$ cat src/rtl/mnist_proto_pkg.sv
// Shared constants, state encoding and helpers for the
// framed MNIST UART request/response protocol.
package mnist_proto_pkg;

   typedef enum logic [2:0] {
      S_IDLE,
      S_RECV,
      S_CHK,
      S_WAIT,
      S_SEND
   } state_t;

   localparam logic [7:0] ST_OK       = 8'h00;
   localparam logic [7:0] ST_BADSUM   = 8'h01;
   localparam logic [7:0] ST_TIMEOUT  = 8'h02;
   localparam logic [7:0] CLS_INVALID = 8'hFF;
   localparam logic [7:0] DEF_REQ_HDR = 8'hAA;
   localparam logic [7:0] DEF_RSP_HDR = 8'h55;

   function automatic logic [7:0] sat_inc(input logic [7:0] v);
      return (v == 8'hFF) ? v : v + 8'd1;
   endfunction

endpackage

$ cat src/rtl/mnist_rsp_sender.sv
// Paced response transmitter: emits up to three loaded bytes,
// one tx_flag strobe every BYTE_GAP_CYC cycles.
module mnist_rsp_sender #(
   parameter int BYTE_GAP_CYC = 4600
) (
   input  logic       clk,
   input  logic       rst_n,
   input  logic       load,
   input  logic [7:0] b0,
   input  logic [7:0] b1,
   input  logic [7:0] b2,
   input  logic [1:0] len,
   output logic [7:0] tx_data,
   output logic       tx_flag,
   output logic       done
);

   localparam logic [31:0] GAP_RLD = 32'(BYTE_GAP_CYC - 1);

   logic [7:0]  b1_q;
   logic [7:0]  b2_q;
   logic [1:0]  len_q;
   logic [1:0]  idx;
   logic [31:0] gap;
   logic        active;

   // done fires on the last cycle of the trailing gap
   assign done = active && (gap == '0) && (idx == len_q);

   always_ff @(posedge clk or negedge rst_n) begin
      if (!rst_n) begin
         tx_data <= '0;
         tx_flag <= 1'b0;
         b1_q    <= '0;
         b2_q    <= '0;
         len_q   <= '0;
         idx     <= '0;
         gap     <= '0;
         active  <= 1'b0;
      end else begin
         tx_flag <= 1'b0;
         if (load) begin
            tx_data <= b0;
            tx_flag <= 1'b1;
            b1_q    <= b1;
            b2_q    <= b2;
            len_q   <= len;
            idx     <= 2'd1;
            gap     <= GAP_RLD;
            active  <= 1'b1;
         end else if (active) begin
            if (gap == '0) begin
               if (idx == len_q) begin
                  active <= 1'b0;
               end else begin
                  tx_flag <= 1'b1;
                  idx     <= idx + 2'd1;
                  gap     <= GAP_RLD;
               end
            end else begin
               gap <= gap - 32'd1;
               // present the next byte one cycle ahead of its strobe
               if (gap == 32'd1 && idx != len_q)
                  tx_data <= (idx == 2'd1) ? b1_q : b2_q;
            end
         end
      end
   end

endmodule

$ cat src/rtl/mnist_uart_frame_ctrl.sv
// Framed request/response controller between the UART and the
// MNIST core: validates pixel frames and returns a paced result.
module mnist_uart_frame_ctrl
   import mnist_proto_pkg::*;
#(
   parameter int          IMG_PIXELS      = 784,
   parameter int          RAW_MODE        = 0,
   parameter logic [7:0]  REQ_HDR         = DEF_REQ_HDR,
   parameter logic [7:0]  RSP_HDR         = DEF_RSP_HDR,
   parameter int          RX_TIMEOUT_CYC  = 5_000_000,
   parameter int          RES_TIMEOUT_CYC = 50_000_000,
   parameter int          BYTE_GAP_CYC    = 4600
) (
   input  logic       sys_clk,
   input  logic       sys_rst_n,
   input  logic [7:0] rx_data,
   input  logic       rx_flag,
   output logic [7:0] pix_data,
   output logic       pix_valid,
   output logic       core_start,
   input  logic [3:0] result,
   input  logic       result_valid,
   output logic [7:0] tx_data,
   output logic       tx_flag,
   output logic [3:0] disp_num,
   output logic       busy,
   output logic [7:0] err_cnt
);

   localparam logic [15:0] LAST_PIX = 16'(IMG_PIXELS - 1);
   localparam logic [31:0] RX_RLD   = 32'(RX_TIMEOUT_CYC - 1);
   localparam logic [31:0] RES_RLD  = 32'(RES_TIMEOUT_CYC - 1);
   localparam bit          RAW      = (RAW_MODE != 0);

   state_t      state;
   logic [15:0] pix_cnt;
   logic [7:0]  sum;
   logic [31:0] tmo;
   logic        match;
   logic        res_hit;
   logic        res_tmo;
   logic        good;
   logic        load;
   logic        done;
   logic [7:0]  cls;
   logic [7:0]  status;

   assign busy    = (state != S_IDLE);
   assign res_hit = (state == S_WAIT) && result_valid;
   assign res_tmo = (state == S_WAIT) && !result_valid && (tmo == '0);
   assign load    = res_hit || res_tmo;
   assign good    = res_hit && (RAW || match);
   assign cls     = good ? {4'h0, result} : CLS_INVALID;
   assign status  = res_tmo ? ST_TIMEOUT : (good ? ST_OK : ST_BADSUM);

   mnist_rsp_sender #(
      .BYTE_GAP_CYC(BYTE_GAP_CYC)
   ) u_sender (
      .clk    (sys_clk),
      .rst_n  (sys_rst_n),
      .load   (load),
      .b0     (RAW ? cls : RSP_HDR),
      .b1     (cls),
      .b2     (status),
      .len    (RAW ? 2'd1 : 2'd3),
      .tx_data(tx_data),
      .tx_flag(tx_flag),
      .done   (done)
   );

   always_ff @(posedge sys_clk or negedge sys_rst_n) begin
      if (!sys_rst_n) begin
         state      <= S_IDLE;
         pix_cnt    <= '0;
         sum        <= '0;
         tmo        <= '0;
         match      <= 1'b0;
         pix_data   <= '0;
         pix_valid  <= 1'b0;
         core_start <= 1'b0;
         disp_num   <= '0;
         err_cnt    <= '0;
      end else begin
         pix_valid  <= 1'b0;
         core_start <= 1'b0;
         unique case (state)
            S_IDLE: begin
               if (rx_flag && (RAW || rx_data == REQ_HDR)) begin
                  core_start <= 1'b1;
                  sum        <= '0;
                  pix_cnt    <= '0;
                  tmo        <= RX_RLD;
                  state      <= S_RECV;
                  // legacy mode: the opening byte is already pixel 0
                  if (RAW) begin
                     pix_valid <= 1'b1;
                     pix_data  <= rx_data;
                     pix_cnt   <= 16'd1;
                     if (LAST_PIX == '0) begin
                        state <= S_WAIT;
                        tmo   <= RES_RLD;
                     end
                  end
               end
            end
            S_RECV: begin
               if (rx_flag) begin
                  pix_valid <= 1'b1;
                  pix_data  <= rx_data;
                  sum       <= sum + rx_data;
                  pix_cnt   <= pix_cnt + 16'd1;
                  tmo       <= RX_RLD;
                  if (pix_cnt == LAST_PIX) begin
                     if (RAW) begin
                        state <= S_WAIT;
                        tmo   <= RES_RLD;
                     end else begin
                        state <= S_CHK;
                     end
                  end
               end else if (tmo == '0) begin
                  state   <= S_IDLE;
                  err_cnt <= sat_inc(err_cnt);
               end else begin
                  tmo <= tmo - 32'd1;
               end
            end
            S_CHK: begin
               if (rx_flag) begin
                  match <= (rx_data == sum);
                  state <= S_WAIT;
                  tmo   <= RES_RLD;
               end else if (tmo == '0) begin
                  state   <= S_IDLE;
                  err_cnt <= sat_inc(err_cnt);
               end else begin
                  tmo <= tmo - 32'd1;
               end
            end
            S_WAIT: begin
               if (load) begin
                  state <= S_SEND;
                  if (good)
                     disp_num <= result;
                  else
                     err_cnt <= sat_inc(err_cnt);
               end else begin
                  tmo <= tmo - 32'd1;
               end
            end
            S_SEND: begin
               if (done)
                  state <= S_IDLE;
            end
            default: state <= S_IDLE;
         endcase
      end
   end

endmodule

$ cat config.mk
export PLATFORM = ihp-sg13g2
export DESIGN_NAME = mnist_uart_frame_ctrl
export DESIGN_NICKNAME = d
export VERILOG_FILES = /design/src/rtl/mnist_proto_pkg.sv /design/src/rtl/mnist_rsp_sender.sv /design/src/rtl/mnist_uart_frame_ctrl.sv
export SDC_FILE = /design/constraint.sdc
export NUM_CORES = 1
export LEC_CHECK = 0
export BUFFER_PORTS_ARGS = -buffer_cell sg13g2_buf_4
export CORE_ASPECT_RATIO = 2
export CORE_MARGIN = 20
export CORE_UTILIZATION = 55
export DETAILED_ROUTE_END_ITERATION = 7
export PLACE_DENSITY = 0.77
export SKIP_LAST_GASP = 1
export SLEW_MARGIN = 10
export SYNTH_ARGS = -nofsm -noshare
export SYNTH_HDL_FRONTEND = slang
export SYNTH_SLANG_ARGS = --single-unit
$ cat constraint.sdc
create_clock -name sys_clk -period 1.8 [get_ports sys_clk]
set_input_delay 0 -clock sys_clk [delete_from_list [all_inputs] [get_ports sys_clk]]
set_output_delay 0 -clock sys_clk [all_outputs]
set_load 0.01 [all_outputs]
# Word-level counts from Yosys, hierarchy flattened
# Index checks and enable logic that the tools add are counted.
# classes
add_sub_neg,6
reduce_logical,31
n_mux,53
eq_ne,24
# op_table
cell,count
$mux W32,9
$pmux W32 S4,1
$mux W8,13
$logic_not A32 Y1,2
$sub A32 B1 Y32 const B,2
$eq A32 B1 Y1 const B,1
$mux W16,2
$pmux W16 S2,1
$pmux W8 S2,2
$mux W3,7
$ne A2 B2 Y1 const B,9
$add A16 B1 Y16 const B,1
$eq A16 B10 Y1 const B,1
$eq A8 B8 Y1 const B,2
$pmux W3 S5,1
$reduce_and A3 Y1,5
$mux W1,12
$mux W2,5
$reduce_bool A2 Y1,5
$add A8 B1 Y8 const B,1
$add A8 B8 Y8,1
$eq A8 B8 Y1,1
$logic_and A1 B1 Y1,8
$eq A3 B2 Y1 const B,2
17 further kinds,20
# word_totals
register_bits,143
input_bits,16
output_inout_bits,32
wordCells,132

# Logic depth before layout (Yosys ltp)
# logic_depth
depth_word,6
ltp_mapped,11
ltp_nobuf,9

# Cells and area by module
# Synthesis repeated with hierarchy kept, for this count alone.
# hier_totals
cells_unflattened,884
hier_area_um2,14444.3
# modules_own_cells
module,cells_each,area_per_inst_um2,seq_area_each_um2,n_inst
mnist_uart_frame_ctrl,577,8866.8,4017.1,1
mnist_rsp_sender,307,5577.5,3037.3,1

# Worst setup path before layout
# OpenSTA, ideal clock, no wires.
# synth_path
path_kind,flip-flop to flip-flop
start,reg u_sender.gap[25]
end,reg u_sender.gap[10]
stages_incl_launch_ff,12
path_slack_ps,128
required_time_ps,1683
setup_ps,117
arrival_ps,1555
path_buffers,3
synth_period_minus_slack_ps,1672
cell_sequence,dfrbpq_1 > or4_1 > buf_2 > or4_1 > buf_4 > or4_1 > o21ai_1 > buf_4 > or3_2 > o21ai_1 > o21ai_1 > and2_1
# synth_between
elab_chain_len,4
word_cells_on_any_way,6
classes_between,1 x eq/ne; 3 x mux; 2 x reduce/logical
# synth_lines
item,line,source
"start, declared",mnist_rsp_sender.sv:24,logic [31:0] gap;
"start signal, assigned",mnist_rsp_sender.sv:61,gap <= gap - 32'd1;
$logic_not A32 Y1 (*),mnist_rsp_sender.sv:52,if (gap == '0) begin
$mux W32,mnist_rsp_sender.sv:52,
$mux W32,mnist_rsp_sender.sv:51,end else if (active) begin
$mux W32,mnist_rsp_sender.sv:42,if (load) begin
# Every way passes the cells marked *; elsewhere a longest branch is shown, timed or not. The select of a mux whose other input is x is not followed.
# A chain may end at the register's enable or synchronous reset.

# Final worst setup path
# layout_path
start,reg u_sender.gap[26]
end,reg u_sender.gap[2]
# The elaborated chain is that of the path after synthesis.

==> load_flow_metrics.sql <==
INSERT INTO impl_metrics (metric_group, metric, value, unit) VALUES
('cts', 'clock_path_buffers', '3', ''),
('timing', 'report.final.slew_viol_count', '0', ''),
('synthesis', 'synth.avg_cell_area', '16.1', 'um^2'),
('final_layout', 'diodes', '0', ''),
('pwr', 'leakage', '0.578', 'uW'),
('timing', 'setup_viol', '0', ''),
('critical_path', 'rr_worst_depth', '8', ''),
('floorplan', 'initial_standard_cell_utilization_of_the_core', '56.4', '%'),
('floorplan', 'num_rows', '56', ''),
('cts', 'clock-sinks', '132', ''),
('pwr', 'ir_drop', '7.73', 'mV'),
('final_layout', 'layout_common_cells', 'dfrbpq_1 (132), o21ai_1 (100), buf_1 (81), nand2_1 (78), nor2_1 (67)', ''),
('synthesis', 'warnings_from_yosys', '1', ''),
('drt', 'route.detailed.wl_per_inst', '26.4', 'um'),
('critical_path', 'critical_path.reg2reg.startpoint', 'u_sender.gap[26]', ''),
('timing', 'period_needed', '1750', 'ps'),
('synthesis', 'ys_seq_elements', '132', ''),
('floorplan', 'fp.coreArea', '22800', 'um^2'),
('global_routing', 'antenna_violations_before_repair', '0', ''),
('drt', 'post-route-drc-count', '0', ''),
('final_layout', 'area_occupied_by_registers', '6470', 'um^2'),
('drt', 'final_antenna_net_count', '0', ''),
('timing', 'hold_violations', '0', ''),
('timing', 'skew', '11.3', 'ps'),
('global_routing', 'grt_overflow', '0', ''),
('cts', 'clkTransAtPathRegs', '30', 'ps'),
('timing', 'drv_fanout', '1', ''),
('final_layout', 'areaGrowthSynthToFinish', '21.2', '%'),
('global_routing', 'grt_pass1_vias', '6041', ''),
('critical_path', 'crit_path_start_kind', 'flop', ''),
('final_layout', 'share_of_layout_cells_above_drive_strength_1', '13.2', '%'),
('synthesis', 'post_synth_instance_area', '12800', 'um^2'),
('cts', 'cts_max_level', '5', ''),
('global_routing', 'grt_use_total', '9.15', '%'),
('synthesis', 'synth.distinct_cells', '33', ''),
('hold_path', 'hp-class', 'in2async', ''),
('floorplan', 'floorplan.io_pins', '48', ''),
('critical_path', 'cp_data_required_time', '2030', 'ps'),
('cts', 'tritoncts', 'done', ''),
('final_layout', 'fin_nets', '970', ''),
('floorplan', 'fp.dieArea', '37900', 'um^2'),
('timing', 'fmax', '571', 'MHz'),
('timing', 'grt_setup_unrepaired', 'yes', ''),
('synthesis', 'syn-instance-count', '799', ''),
('critical_path', 'r2r_setup_slack', '50', 'ps'),
('synthesis', 'syn_nets', '815', ''),
('drt', 'detailed_route_via_count', '6444', ''),
('floorplan', 'die_width', '148', 'um'),
('drt', 'routed_wirelength', '25300', 'um'),
('synthesis', 'yosysSeqAreaShare', '50.4', '%'),
('place', 'place.gp.congestion', '0.498', ''),
('run_status', 'violations', 'max-fanout violations', ''),
('critical_path', 'path_class', 'reg2reg', ''),
('cts', 'number_of_buffers_inserted_during_clock_tree_synthesis', '49', ''),
('final_layout', 'most_common_cell_after_layout_fill_and_taps_aside', 'dfrbpq_1', ''),
('run_status', 'status', 'finished with violations', ''),
('critical_path', 'worstSetupEndpointType', 'flop', ''),
('final_layout', 'num-fill-cells', '1009', ''),
('floorplan', 'tap_cells', '0', ''),
('place', 'placement.io_buffers', '47', ''),
('timing', 'tightestPinTransition', '325', 'ps'),
('job', 'cap_viol_max_count', '0', ''),
('final_layout', 'final_util', '68.4', '%'),
('timing', 'timing.final.crit_share', '97.4', '%'),
('critical_path', 'critPathLaunch', 'u_sender.gap[26]', ''),
('drt', 'viasPerCell', '6.74', ''),
('floorplan', 'die-height', '256', 'um'),
('place', 'detailedPlacementHpwl', '19100', 'um'),
('critical_path', 'critical_path.max_fanout', '6', ''),
('timing', 'slew_headroom', '87.0', '%'),
('global_routing', 'grt_start_max_net_pins', '17', ''),
('drt', 'dr.pass1.iters', '4', ''),
('synthesis', 'synth_ff_type', 'dfrbpq_1', ''),
('pwr', 'cellPowerDensity', '737', 'nW/um^2'),
('critical_path', 'critical_path_arrival', '1990', 'ps'),
('cts', 'cts_root_buffer', 'buf_8', ''),
('critical_path', 'r2r_end', 'u_sender.gap[2]', ''),
('drt', 'dr.first_iter.drc_count', '499', ''),
('global_routing', 'grt_first_pass_wirelength', '39900', 'um'),
('cts', 'insertion_delay', '370', 'ps'),
('timing', 'totalNegativeSetupSlack', '0', 'ps'),
('final_layout', 'multiInputGateArea', '5720', 'um^2');
cells in the mapped netlist (13+ instances only):
library cell  number  share of area [%]
inv_1             38                1.6
nor3_1            28                2.0
xnor2_1           19                2.1
nand2b_1          20                1.4
mux2_1            17                2.4
or2_1             19                1.3
nor2_1            67                3.8
nand4_1           13                1.1
a21oi_1           54                3.8
and2_1            22                1.6
nand3_1           29                2.0
buf_1             27                1.5
xor2_1            18                2.0
dfrbpq_1         132                 50
buf_2             14               0.99
o21ai_1          100                7.1
nand2_1           78                4.4
nor2b_1           14               0.99
registers in the layout (all words and copies together), names as in the netlist:
name              count
u_sender.b1_q         5
u_sender.idx          2
core_start            1
disp_num              4
tmo                  32
sum                   8
u_sender.tx_flag      1
u_sender.gap         32
state                 3
pix_data              8
match                 1
u_sender.len_q        1
err_cnt               8
pix_cnt              16
u_sender.b2_q         2
pix_valid             1
u_sender.tx_data      6
u_sender.active       1
how the worst max path moves through the flow:
stage | depth (start not counted) | slack, ps | endpoint
floorplan | 11 | 130 | u_sender.gap[10]
global placement | 8 | 100 | err_cnt[3]
detailed placement | 8 | 50 | state[1]
CTS | 8 | 20 | state[1]
global route | 9 | -40 | u_sender.gap[28]
finish | 8 | 50 | u_sender.gap[2]
metal layers:
metal	track usage, %	wire (um)
Metal2	27.1	14600
Metal4	1.11	2250
Metal3	10.5	8450
Metal5	0	0
stage by stage:
step                hold slack (ps)  power (uW)  std cells  setup WS (ps)  instance area (um^2)
finish                         19.1       11500        956           47.4                 15600
detailed placement              169        7720        878           46.0                 13700
CTS                            9.06       11500        945           18.3                 15400
floorplan                      71.5        6770        799            128                 12800
global route                   20.0       12000        956          -43.2                 15600
global placement                166        7610        878            103                 13700
cell families after synthesis:
kind of cell	share of synthesized area [%]
compound gates	13.6
xor+xnor	4.18
flops	50.4
buf+inv	5.37
mux	2.40
simple gates	24.1
layout make-up:
type	count	share of cell area, %
Clock buffer	49	9.67
Clock inverter	4	0.140
Inverter	38	1.33
Multi-Input combinational cell	577	36.7
Sequential cell	132	41.6
Timing Repair Buffer	156	10.6
where the power goes:
part / switching [uW] / internal [uW] / total, uW
sequential: 354 / 4780 / 5130
combinational: 1550 / 1090 / 2640
clock: 1060 / 2630 / 3700
critical path, cell delays in order, from the launching register on:
cell	delay (ps)
dfrbpq_1	190
or4_1	250
or4_1	220
or4_1	250
o21ai_1	170
buf_1	190
or3_1	150
xor2_1	130
nand2_1	80
timing repair:
item                       CTS  global route
resized for setup            0             8
setup endpoints to repair    0            31
hold buffers                14             0
hold endpoints to repair    29             0
setup buffers                0            11
Power figures use the tool's default switching activity.
